==> src/rtl/uart_rx_core.sv <==
// uart_rx_core: oversampling UART receiver, 1 start / DBIT data (LSB first) / optional parity / stop.
// Latency: result pulses and rx_dout update one clk after the final stop-bit sample; rx path adds 2 clk sync.
// Backpressure: none; rx_done_tick is a 1-clk strobe that the consumer must catch.
// Optional feature: define UART_RX_PARITY_EN to add a parity bit (UART_RX_PARITY_ODD selects odd parity).
// Ports: clk, reset_n (async active-low), rx (serial in, idle high), s_tick (oversample strobe),
//        rx_dout (last good word), rx_done_tick / frame_err / parity_err (mutually exclusive pulses).
module uart_rx_core #(
  parameter int DBIT       = 8,
  parameter int OVERSAMPLE = 16,
  parameter int SB_TICK    = 16
) (
  input  logic            clk,
  input  logic            reset_n,
  input  logic            rx,
  input  logic            s_tick,
  output logic [DBIT-1:0] rx_dout,
  output logic            rx_done_tick,
  output logic            frame_err,
  output logic            parity_err
);

  localparam int TMAX = (OVERSAMPLE > SB_TICK) ? OVERSAMPLE : SB_TICK;
  localparam int TW   = $clog2(TMAX);
  localparam int BW   = $clog2(DBIT + 1);

  localparam logic [TW-1:0] T_MID  = TW'(OVERSAMPLE / 2 - 1);
  localparam logic [TW-1:0] T_BIT  = TW'(OVERSAMPLE - 1);
  localparam logic [TW-1:0] T_STOP = TW'(SB_TICK - 1);
  localparam logic [BW-1:0] B_LAST = BW'(DBIT - 1);

`ifdef UART_RX_PARITY_EN
`ifdef UART_RX_PARITY_ODD
  localparam logic PAR_ODD = 1'b1;
`else
  localparam logic PAR_ODD = 1'b0;
`endif
`endif

  typedef enum logic [2:0] {
    IDLE,
    START,
    DATA,
`ifdef UART_RX_PARITY_EN
    PARITY,
`endif
    STOP
  } state_t;

  state_t          state_q, state_d;
  logic [TW-1:0]   tick_q, tick_d;
  logic [BW-1:0]   bit_q, bit_d;
  logic [DBIT-1:0] shreg_q, shreg_d;
  logic [DBIT-1:0] dout_d;
  logic            done_d, ferr_d;

  // rx_sync[1] is the synchronised line; rx_sync[2] is its previous value for edge detection.
  // Resetting to 1 means an idle-high line never looks like a start edge after reset.
  logic [2:0] rx_sync;
  logic       rx_s, rx_prev;

  assign rx_s    = rx_sync[1];
  assign rx_prev = rx_sync[2];

  always_ff @(posedge clk or negedge reset_n) begin
    if (!reset_n) rx_sync <= 3'b111;
    else          rx_sync <= {rx_sync[1:0], rx};
  end

`ifdef UART_RX_PARITY_EN
  logic par_bad_q, par_bad_d;
  logic perr_d;
`endif

  always_comb begin
    state_d = state_q;
    tick_d  = tick_q;
    bit_d   = bit_q;
    shreg_d = shreg_q;
    dout_d  = rx_dout;
    done_d  = 1'b0;
    ferr_d  = 1'b0;
`ifdef UART_RX_PARITY_EN
    par_bad_d = par_bad_q;
    perr_d    = 1'b0;
`endif
    case (state_q)
      IDLE: begin
        // Only a 1->0 transition starts a frame, so a held-low (break) line cannot retrigger.
        if (rx_prev && !rx_s) begin
          state_d = START;
          tick_d  = '0;
        end
      end
      START: begin
        if (s_tick) begin
          if (tick_q == T_MID) begin
            if (!rx_s) begin
              state_d = DATA;
              tick_d  = '0;
              bit_d   = '0;
            end else begin
              state_d = IDLE;  // line went back high by mid start bit: glitch
            end
          end else begin
            tick_d = tick_q + 1'b1;
          end
        end
      end
      DATA: begin
        if (s_tick) begin
          if (tick_q == T_BIT) begin
            shreg_d = {rx_s, shreg_q[DBIT-1:1]};
            tick_d  = '0;
            bit_d   = bit_q + 1'b1;
            if (bit_q == B_LAST) begin
`ifdef UART_RX_PARITY_EN
              state_d = PARITY;
`else
              state_d = STOP;
`endif
            end
          end else begin
            tick_d = tick_q + 1'b1;
          end
        end
      end
`ifdef UART_RX_PARITY_EN
      PARITY: begin
        if (s_tick) begin
          if (tick_q == T_BIT) begin
            // Data XOR parity bit is 0 for a good even frame and 1 for a good odd frame.
            par_bad_d = (^shreg_q) ^ rx_s ^ PAR_ODD;
            tick_d    = '0;
            state_d   = STOP;
          end else begin
            tick_d = tick_q + 1'b1;
          end
        end
      end
`endif
      STOP: begin
        if (s_tick) begin
          if (tick_q == T_STOP) begin
            state_d = IDLE;
            // Framing error takes priority so at most one result pulse fires per frame.
            if (!rx_s) begin
              ferr_d = 1'b1;
`ifdef UART_RX_PARITY_EN
            end else if (par_bad_q) begin
              perr_d = 1'b1;
`endif
            end else begin
              dout_d = shreg_q;
              done_d = 1'b1;
            end
          end else begin
            tick_d = tick_q + 1'b1;
          end
        end
      end
      default: state_d = IDLE;
    endcase
  end

  always_ff @(posedge clk or negedge reset_n) begin
    if (!reset_n) begin
      state_q      <= IDLE;
      tick_q       <= '0;
      bit_q        <= '0;
      shreg_q      <= '0;
      rx_dout      <= '0;
      rx_done_tick <= 1'b0;
      frame_err    <= 1'b0;
    end else begin
      state_q      <= state_d;
      tick_q       <= tick_d;
      bit_q        <= bit_d;
      shreg_q      <= shreg_d;
      rx_dout      <= dout_d;
      rx_done_tick <= done_d;
      frame_err    <= ferr_d;
    end
  end

`ifdef UART_RX_PARITY_EN
  always_ff @(posedge clk or negedge reset_n) begin
    if (!reset_n) begin
      par_bad_q  <= 1'b0;
      parity_err <= 1'b0;
    end else begin
      par_bad_q  <= par_bad_d;
      parity_err <= perr_d;
    end
  end
`else
  assign parity_err = 1'b0;
`endif

endmodule

==> config.mk <==
export PLATFORM = ihp-sg13g2
export DESIGN_NAME = uart_rx_core
export DESIGN_NICKNAME = d
export VERILOG_FILES = /design/src/rtl/uart_rx_core.sv
export SDC_FILE = /design/constraint.sdc
export NUM_CORES = 1
export LEC_CHECK = 0
export BUFFER_PORTS_ARGS = -buffer_cell sg13g2_buf_2
export CAP_MARGIN = 20
export CORE_MARGIN = 20
export CORE_UTILIZATION = 57
export DETAILED_ROUTE_END_ITERATION = 7
export PLACE_DENSITY = 0.81
export SETUP_SLACK_MARGIN = 0.02
export SYNTH_ARGS = -nofsm -noshare
export SYNTH_HDL_FRONTEND = slang
export SYNTH_SLANG_ARGS = --single-unit
==> constraint.sdc <==
create_clock -name clk -period 1.7 [get_ports clk]
set_clock_uncertainty 0.2 [all_clocks]
set_input_delay 0.34 -clock clk [delete_from_list [all_inputs] [get_ports clk]]
set_output_delay 0.34 -clock clk [all_outputs]
set_load 0.01 [all_outputs]
==> qor.csv, run 1 <==
stage,metric,value,unit
outcome,status,finished clean,
worst_setup_path,Worst R2R End,rx_dout[6],
floorplanning,FP Rows,17,
min_path,Min-Delay Path Class,reg -> reg,
sta,final-report hold violation count,0,
place,port buffer count,13,
sta,Setup Viol. Count Final,0,
detailed_routing,Pre-Repair DR Iteration Count,4,
final_layout,n_diodes,0,
floorplanning,Die W,107.1,um
global_routing,Total Routing Usage GR,5.100,%
worst_setup_path,FF-to-FF setup slack,0.20,ns
power,VDD IR max,0.005338,V
clocking,Post-CTS Setup Inserts,0,
yosys,number of synthesized register bits,31,
global_routing,first-pass GRT wire length,6.134,mm
worst_setup_path,Crit Path Max Fanout,8,
worst_setup_path,WS Path Type,reg -> reg,
yosys,synth warn,1,
final_layout,nets@finish,159,
clocking,Worst-path clk slew,0.05,ns
sta,Setup TNS,0,ns
power,power per cell area,637.6,nW/um^2
floorplanning,Initial Util,59.92,%
floorplanning,core area,4287,um^2
yosys,Mapped Area,2569,um^2
clocking,Clock Tree Buf Depth,2,
clocking,cts bufs inserted,9,
sta,Final Cycle Share,88.50,%
final_layout,Multi-input gate area,916.3,um^2
sta,Final min period,1.505,ns
detailed_routing,Routed Antenna Nets,0,
clocking,H-tree Lvls,3,
worst_setup_path,"delay-heaviest family, CP",simple AND/OR/NAND/NOR gates,
yosys,Cells after Synth,124,
worst_setup_path,Buf/Inv on CP,1,
clocking,PostCTS Resize Cnt,0,
worst_setup_path,CP arrival,1.42,ns
final_layout,Fillers,200,
worst_setup_path,max incr delay on CP,0.26,ns
place,gpl congestion,0.4729,
detailed_routing,Initial DRC Count,45,
sta,Worst Tran Pin Value,0.2325,ns
min_path,Hold Path Depth,0,
global_routing,largest net degree at the start of global routing,9,
yosys,syn_nets,128,
worst_setup_path,FF-to-FF Start,tick_q[0],
clocking,root buffer cell,buf_2,
detailed_routing,DRC viols,0,
yosys,Avg Inst Size Synth,20.72,um^2
worst_setup_path,CP endpoint kind,register,
final_layout,Area Overhead vs Synth,8.757,%
floorplanning,Die Y,107.1,um
floorplanning,Tapcells,0,
detailed_routing,Via Count,966,
place,HPWL after DPL,2.691,mm
floorplanning,die area,11480,um^2
global_routing,initial antenna violation count,0,
worst_setup_path,critical path's slowest cell,dfrbpq_1,
clocking,later-pin clock latency in the skew report,0.23,ns
sta,Max Freq,664.7,MHz
sta,worst rel slew slack,90.73,%
power,Leak,0.1087,uW
sta,pins over their fanout limit,0,
detailed_routing,drt total wl,3.641,mm
global_routing,global route total overflow,0,
global_routing,vias in the first global route,1017,
yosys,post-synthesis cell type count,29,
worst_setup_path,critical path data required time,1.61,ns
final_layout,Util after Layout,65.17,%
floorplanning,Top Ports,15,
min_path,min-delay src,rx_sync[0],
sta,RSZ-0062 raised after global routing,no,
worst_setup_path,startpoint types,register,
worst_setup_path,Reg2Reg Depth,5,
min_path,Hold EP,rx_sync[1],
clocking,TritonCTS clock tree,done,
final_layout,share of layout cells above drive strength 1,20.78,%
yosys,"Seq/Total Area, Yosys",59.11,%
detailed_routing,DR vias/cell,6.273,
flow_run,MaxCap Viol Count,0,
worst_setup_path,worst-path cell chain,"nand4_1, nor3_1, and3_1, buf_2, mux2_1",
clocking,CTS Sinks,31,
yosys,"Top FF cell, synth",dfrbpq_1,
sta,Final Max Tran Viols,0,
final_layout,Seq. cell area,1519,um^2
clocking,Post-CTS Hold Buffers,0,
detailed_routing,drt wl/cell,23.64,um
-- power by group --
part / switching (uW) / internal (uW) / total [uW]
combinational: 176 / 133 / 309
clock: 160 / 105 / 266
sequential: 78.7 / 1130 / 1210
total: 415 / 1370 / 1780
-- stage by stage --
stage / total power (uW) / cells / area, um^2 / hold WS (ns) / setup slack [ns]
floorplan: 1457 / 124 / 2569 / -0.01642 / 0.2851
global placement: 1507 / 143 / 2691 / -0.01584 / 0.2120
detailed placement: 1525 / 143 / 2691 / -0.006113 / 0.1910
CTS: 1786 / 153 / 2778 / 0.0003885 / 0.2089
global route: 1871 / 154 / 2794 / 0.01089 / 0.09098
finish: 1782 / 154 / 2794 / 0.0005443 / 0.1955
-- kinds of logic (layout without fill, tap and decap cells) --
logic type | Yosys count | in the layout | share of synthesized area, %
muxes | 17 | 17 | 12.50
DFF | 31 | 31 | 59.11
buffers and inverters | 14 | 44 | 4.944
AOI/OAI and AO/OA | 19 | 19 | 7.061
other | 1 | 1 | 0.2825
xor gates and xnor gates | 1 | 1 | 0.5650
and+or+nand+nor | 41 | 41 | 15.54
-- cells in the final DEF (no fill, tap or decap), drive strengths merged --
master       Yosys  layout
xnor2            1       1
dfrbpq          31      31
and2             2       2
tielo            1       1
a22oi            1       1
o21ai            8       8
a21oi            8       8
inv              9      10
mux2            17      17
or2              2       2
nand4            6       6
dlygate4sd3      0       1
nor2b            1       1
a21o             2       2
nand2b           5       5
or3              2       2
nor2             7       7
nand2            2       2
nor3             7       7
buf              5      33
nand3b           1       1
nand3            2       2
nor4             1       1
and3             3       3
-- worst register-to-register path: stages, from the launching register on --
cell	delay (ns)
dfrbpq_1	0.26
nand4_1	0.18
nor3_1	0.23
and3_1	0.20
buf_2	0.15
mux2_1	0.18
-- Yosys cell counts (3+ instances only) --
| library cell | n | area (um^2) |
|---|---|---|
| nand2b_1 | 5 | 45.36 |
| inv_1 | 9 | 48.99 |
| nor2_1 | 7 | 50.80 |
| nor3_1 | 6 | 54.43 |
| a21oi_1 | 8 | 72.58 |
| nand4_1 | 6 | 65.32 |
| mux2_1 | 10 | 181.4 |
| mux2_2 | 7 | 139.7 |
| and3_1 | 3 | 38.10 |
| o21ai_1 | 8 | 72.58 |
| dfrbpq_1 | 31 | 1519 |
-- flip-flops by register name, summed over array words and instances (netlist names) --
| signal | cells |
|---|---|
| rx_dout | 8 |
| shreg_q | 8 |
| state_q | 2 |
| frame_err | 1 |
| bit_q | 4 |
| rx_done_tick | 1 |
| tick_q | 4 |
| rx_sync | 3 |
-- per-layer routing --
metal	global-route usage [%]	vias to the layer above	wire length [um]
Metal5	0	-	3
Metal2	13.09	418	1950
Metal4	0	2	77
Metal1	-	519	-
Metal3	7.969	27	1609
-- cell type report --
cell class / instances / area share (%)
Multi-Input combinational cell: 78 / 32.79
Sequential cell: 31 / 54.35
Inverter: 9 / 1.753
Clock buffer: 9 / 2.922
Timing Repair Buffer: 25 / 7.727
Tie cell: 1 / 0.2597
Clock inverter: 1 / 0.1948
-- worst max path at each step --
stage,start,endpoint,slack [ns],cells after the start
final,tick_q[0],rx_dout[6],0.20,5
after global routing,tick_q[0],rx_dout[4],0.09,5
after CTS,tick_q[0],rx_dout[6],0.21,5
after detailed placement,s_tick,rx_dout[4],0.19,6
after global placement,s_tick,rx_dout[6],0.21,6
after floorplan,s_tick,shreg_q[6],0.29,4
No activity file was read; power rests on OpenSTA's default activity.
==> inputs of run 2 (changes only) <==
Settings changed: PLACE_DENSITY 0.81 to 0.9.
==> run 2 against run 1 <==
First-iteration DRC count down 6.7%. Critical path depth did not move. Cell area is essentially flat. Non-clock buffer count decreased by 2. Utilization is essentially flat. Final cell count is 1.3% lower. Maximum frequency rose by 2.3%. Register-to-register slack improved by 0.03 ns. Worst hold slack gained 0.0020 ns. Clock-buffer cell count unchanged. Critical path type unchanged. Highest routed layer is now Metal4.
==> qor.csv, run 2 (synthesized netlist as in run 1, its figures left out) <==
stage,metric,value,unit
floorplanning,core area,4287,um^2
worst_setup_path,critical path data required time,1.61,ns
detailed_routing,drt total wl,3.554,mm
final_layout,share of layout cells above drive strength 1,21.71,%
final_layout,Area Overhead vs Synth,8.828,%
global_routing,vias in the first global route,947,
sta,Final Max Tran Viols,0,
floorplanning,Die W,107.1,um
detailed_routing,Via Count,947,
clocking,Clock Tree Buf Depth,2,
worst_setup_path,max incr delay on CP,0.27,ns
place,gpl congestion,0.4857,
clocking,H-tree Lvls,3,
sta,Setup TNS,0,ns
sta,Final min period,1.471,ns
clocking,cts bufs inserted,9,
final_layout,most frequent cells in the layout,"31 x dfrbpq_1, 23 x buf_2, 10 x inv_1, 10 x mux2_1",
clocking,Post-CTS Hold Buffers,0,
clocking,Post-CTS Setup Inserts,0,
final_layout,"most common cell after layout, fill and taps aside",dfrbpq_1,
sta,Final Cycle Share,86.52,%
worst_setup_path,Crit Path Max Fanout,8,
clocking,Worst-path clk slew,0.05,ns
outcome,status,finished clean,
min_path,min-delay src,rx_sync[0],
place,port buffer count,13,
worst_setup_path,"delay-heaviest family, CP",simple AND/OR/NAND/NOR gates,
global_routing,global route total overflow,0,
global_routing,largest net degree at the start of global routing,9,
clocking,CTS Sinks,31,
worst_setup_path,critical path's slowest cell,dfrbpq_1,
sta,RSZ-0062 raised after global routing,no,
final_layout,n_diodes,0,
floorplanning,Initial Util,59.92,%
floorplanning,Tapcells,0,
detailed_routing,Pre-Repair DR Iteration Count,4,
power,VDD IR max,0.002875,V
sta,pins over their fanout limit,0,
floorplanning,Top Ports,15,
sta,Worst Tran Pin Value,0.2138,ns
floorplanning,FP Rows,17,
global_routing,first-pass GRT wire length,5.788,mm
place,HPWL after DPL,2.693,mm
min_path,Min-Delay Path Class,reg -> reg,
sta,Setup Viol. Count Final,0,
floorplanning,Die Y,107.1,um
worst_setup_path,CP arrival,1.38,ns
detailed_routing,Initial DRC Count,42,
final_layout,Util after Layout,65.21,%
worst_setup_path,worst-path cell chain,"nand4_1, nor3_1, and3_1, buf_2, mux2_1",
worst_setup_path,Setup crit start,tick_q[0],
sta,Max Freq,679.9,MHz
floorplanning,die area,11480,um^2
worst_setup_path,startpoint types,register,
power,Final Power,1765,uW
detailed_routing,Routed Antenna Nets,0,
clocking,PostCTS Resize Cnt,0,
global_routing,Total Routing Usage GR,4.828,%
sta,final-report hold violation count,0,
detailed_routing,drt wl/cell,23.38,um
worst_setup_path,WS Path Type,reg -> reg,
worst_setup_path,CP endpoint kind,register,
power,Leak,0.1091,uW
detailed_routing,DR vias/cell,6.230,
final_layout,Largest regs,"rx_dout (8), shreg_q (8)",
worst_setup_path,Buf/Inv on CP,1,
detailed_routing,DRC viols,0,
sta,worst rel slew slack,91.47,%
global_routing,initial antenna violation count,0,
clocking,root buffer cell,buf_2,
worst_setup_path,FF-to-FF Start,tick_q[0],
clocking,TritonCTS clock tree,done,
final_layout,nets@finish,157,
flow_run,MaxCap Viol Count,0,
power,power per cell area,631.1,nW/um^2
clocking,later-pin clock latency in the skew report,0.23,ns
==> run 2: layer usage <==
metal / global-route usage (%) / routed length [um] / vias to the layer above
Metal4: 0 / 36 / 0
Metal3: 7.120 / 1464 / 8
Metal5: 0 / 0 / -
Metal1: - / - / 512
Metal2: 12.95 / 2052 / 427
==> run 2: worst register-to-register path, stage delays in order, from the launching register on <==
cell,delay [ns]
dfrbpq_1,0.27
nand4_1,0.16
nor3_1,0.20
and3_1,0.19
buf_2,0.15
mux2_1,0.19
==> run 2: area by class of cell <==
cell class	count	area [um^2]
fill	203	1491
timing repair buffer	23	217.7
sequential	31	1519
clock buffer	9	81.65
multi-input combinational	78	916.3
tie	1	7.258
inverter	9	48.99
clock inverter	1	5.443
==> run 2: final timing paths <==
path | slack, ns | endpoint | depth (start not counted)
setup / recovery | 0.23 | rx_dout[2] | 5
hold / removal | 0.003 | rx_sync[1] | 0
setup reg to reg | 0.23 | rx_dout[2] | 5
hold reg to reg | 0.003 | rx_sync[1] | 0
max in group asynchronous | 0.88 | tick_q[2] | 2
min in group asynchronous | 0.14 | shreg_q[7] | 1
==> run 2: per-stage QoR <==
step	setup WS (ns)	hold WS (ns)	std cells	instance area, um^2
CTS	0.2277	0.004879	151	2780
detailed placement	0.1869	-0.01134	141	2693
finish	0.2292	0.002501	152	2796
global route	0.1175	0.002937	152	2796
floorplan	0.2851	-0.01642	124	2569
global placement	0.2213	-0.01558	141	2693
==> run 2: power by group <==
part           internal (uW)  switching [uW]
combinational            130             169
clock                    105             151
sequential              1130            81.0
total                   1360             400
==> inputs of run 3 (changes only) <==
Settings changed: CORE_UTILIZATION 57 to 59, CTS_BUF_LIST set to sg13g2_buf_2 sg13g2_buf_4 sg13g2_buf_8, PLACE_DENSITY 0.9 to 0.93.
==> run 3 against run 2 <==
Register-to-register slack worse by 0.08 ns. Sequential cell count is the same. Largest cell class unchanged. Highest routed layer unchanged. First-iteration DRC count is 69% higher. Non-clock buffer count grew 2. Die area decreased by 2.1%. Largest power group unchanged. Critical endpoint unchanged. Setup slack got worse by 0.084 ns. Clock power up 4%. Global-route usage increased by 0.48 points.
==> qor.csv, run 3 (synthesized netlist as in run 1, its figures left out) <==
stage,metric,value,unit
outcome,status,finished clean,
clocking,Clock Tree Buf Depth,2,
sta,Max Freq,643.2,MHz
clocking,later-pin clock latency in the skew report,0.24,ns
worst_setup_path,WS Path Type,reg -> reg,
flow_run,MaxCap Viol Count,0,
worst_setup_path,"delay-heaviest family, CP",simple AND/OR/NAND/NOR gates,
power,Clock Power Share,14.9,%
clocking,root buffer cell,buf_2,
worst_setup_path,FF-to-FF Start,tick_q[0],
final_layout,n_diodes,0,
place,HPWL after DPL,2.845,mm
detailed_routing,post-route Metal2 wirelength,2.226,mm
detailed_routing,wire length on Metal4,83,um
power,VDD IR max,0.006102,V
detailed_routing,Pre-Repair DR Iteration Count,4,
final_layout,nets@finish,159,
final_layout,fin cells,154,
worst_setup_path,Crit Path Max Fanout,8,
floorplanning,FP Rows,16,
final_layout,Fillers,164,
floorplanning,die area,11230,um^2
floorplanning,Initial Util,64.60,%
detailed_routing,Routed Antenna Nets,0,
worst_setup_path,critical path's slowest cell,dfrbpq_1,
sta,Setup Viol. Count Final,0,
worst_setup_path,max incr delay on CP,0.26,ns
clocking,PostCTS Resize Cnt,0,
detailed_routing,DR WL Metal3,1.558,mm
final_layout,share of layout cells above drive strength 1,21.43,%
final_layout,Largest regs,"rx_dout (8), shreg_q (8)",
power,switch share,23.48,%
final_layout,Seq. cell area,1519,um^2
global_routing,vias in the first global route,987,
place,Placed Area,2700,um^2
sta,Worst Tran Pin Value,0.2351,ns
final_layout,final instance area,2820,um^2
detailed_routing,drt total wl,3.868,mm
floorplanning,Die Y,106.0,um
worst_setup_path,CP arrival,1.47,ns
sta,Setup TNS,0,ns
place,port buffer count,13,
sta,Final min period,1.555,ns
clocking,Post-CTS Setup Inserts,0,
min_path,min-delay src,rx_sync[1],
detailed_routing,drt wl/cell,25.12,um
detailed_routing,DRC viols,0,
sta,final-report hold violation count,0,
sta,RSZ-0062 raised after global routing,no,
min_path,Min-Delay Path Class,reg -> reg,
power,Comb power frac,17.3,%
detailed_routing,DR vias/cell,6.519,
power,Seq pwr share,67.9,%
global_routing,largest net degree at the start of global routing,9,
detailed_routing,Via Count,1004,
power,power per cell area,632.9,nW/um^2
worst_setup_path,startpoint types,register,
final_layout,"most common cell after layout, fill and taps aside",dfrbpq_1,
place,gpl congestion,0.4680,
clocking,cts bufs inserted,9,
global_routing,initial antenna violation count,0,
power,Final Power,1784,uW
floorplanning,Top Ports,15,
power,Net Switching,419.1,uW
worst_setup_path,critical path data required time,1.62,ns
clocking,Worst-path clk slew,0.05,ns
clocking,Post-CTS Hold Buffers,2,
global_routing,Total Routing Usage GR,5.305,%
clocking,CTS Sinks,31,
clocking,TritonCTS clock tree,done,
global_routing,first-pass GRT wire length,6.206,mm
sta,worst rel slew slack,90.62,%
sta,Final Max Tran Viols,0,
worst_setup_path,Setup crit start,tick_q[0],
floorplanning,core area,3977,um^2
final_layout,Area Overhead vs Synth,9.746,%
clocking,H-tree Lvls,3,
worst_setup_path,Buf/Inv on CP,1,
global_routing,global route total overflow,0,
sta,pins over their fanout limit,0,
power,Leak,0.09142,uW
floorplanning,Die W,106.0,um
sta,Final Cycle Share,91.45,%
final_layout,Multi-input gate area,916.3,um^2
worst_setup_path,CP endpoint kind,register,
final_layout,Util after Layout,70.89,%
final_layout,most frequent cells in the layout,"31 x dfrbpq_1, 23 x buf_2, 10 x inv_1, 10 x mux2_1",
place,post-placement cell count,142,
worst_setup_path,worst-path cell chain,"nand4_1, nor3_1, and3_1, buf_1, mux2_1",
floorplanning,Tapcells,0,
power,internal power,1365,uW
detailed_routing,Initial DRC Count,71,
[run 3: cell count changes in the layout (fill, tap and decap cells not counted), sizes merged]
cell,before,now
buf,31,32
dlygate4sd3,1,2
[run 3: final timing paths]
kind | endpoint | slack, ns | depth (start not counted)
min reg2reg | rx_sync[2] | 0.1 | 0
min | rx_sync[2] | 0.1 | 0
max | rx_dout[2] | 0.15 | 5
max in group asynchronous | shreg_q[1] | 0.78 | 3
min in group asynchronous | shreg_q[6] | 0.14 | 1
max reg2reg | rx_dout[2] | 0.15 | 5
[run 3: layer usage]
metal	track usage [%]	part of all wire, %	vias to the layer above
Metal4	0	2.1	0
Metal5	0	0	-
Metal1	-	-	515
Metal3	7.044	40	23
Metal2	15.29	58	466
[run 3: final cells by class]
class | count | share of cell area (%)
clock inverters | 1 | 0.1931
inverters | 9 | 1.737
clock buffers | 9 | 2.896
tie cells | 1 | 0.2574
repair buffers | 25 | 8.559
multi-input cells | 78 | 32.50
flip-flops and latches | 31 | 53.86
[run 3: metrics by stage]
stage          worst slack [ns]  hold WS (ns)
4_1_cts                  0.1527       0.09209
3_3_place_gp             0.1716      -0.01458
6_report                 0.1454       0.09502
2_1_floorplan            0.2851      -0.01642
5_1_grt                 0.02691        0.1041
3_5_place_dp             0.1213      -0.01312
[run 3: power by group through the flow]
stage | logic [uW] | registers [uW] | clock network [uW]
3_5_place_dp | 299 | 1220 | 0
2_1_floorplan | 259 | 1200 | 0
5_1_grt | 342 | 1220 | 300
3_3_place_gp | 275 | 1220 | 0
6_report | 308 | 1210 | 265
4_1_cts | 304 | 1210 | 271
[run 3: worst reg2reg max path, stage delays in order (launching register included)]
cell      delay [ns]
dfrbpq_1        0.26
nand4_1         0.17
nor3_1          0.20
and3_1          0.26
buf_1           0.17
mux2_1          0.19
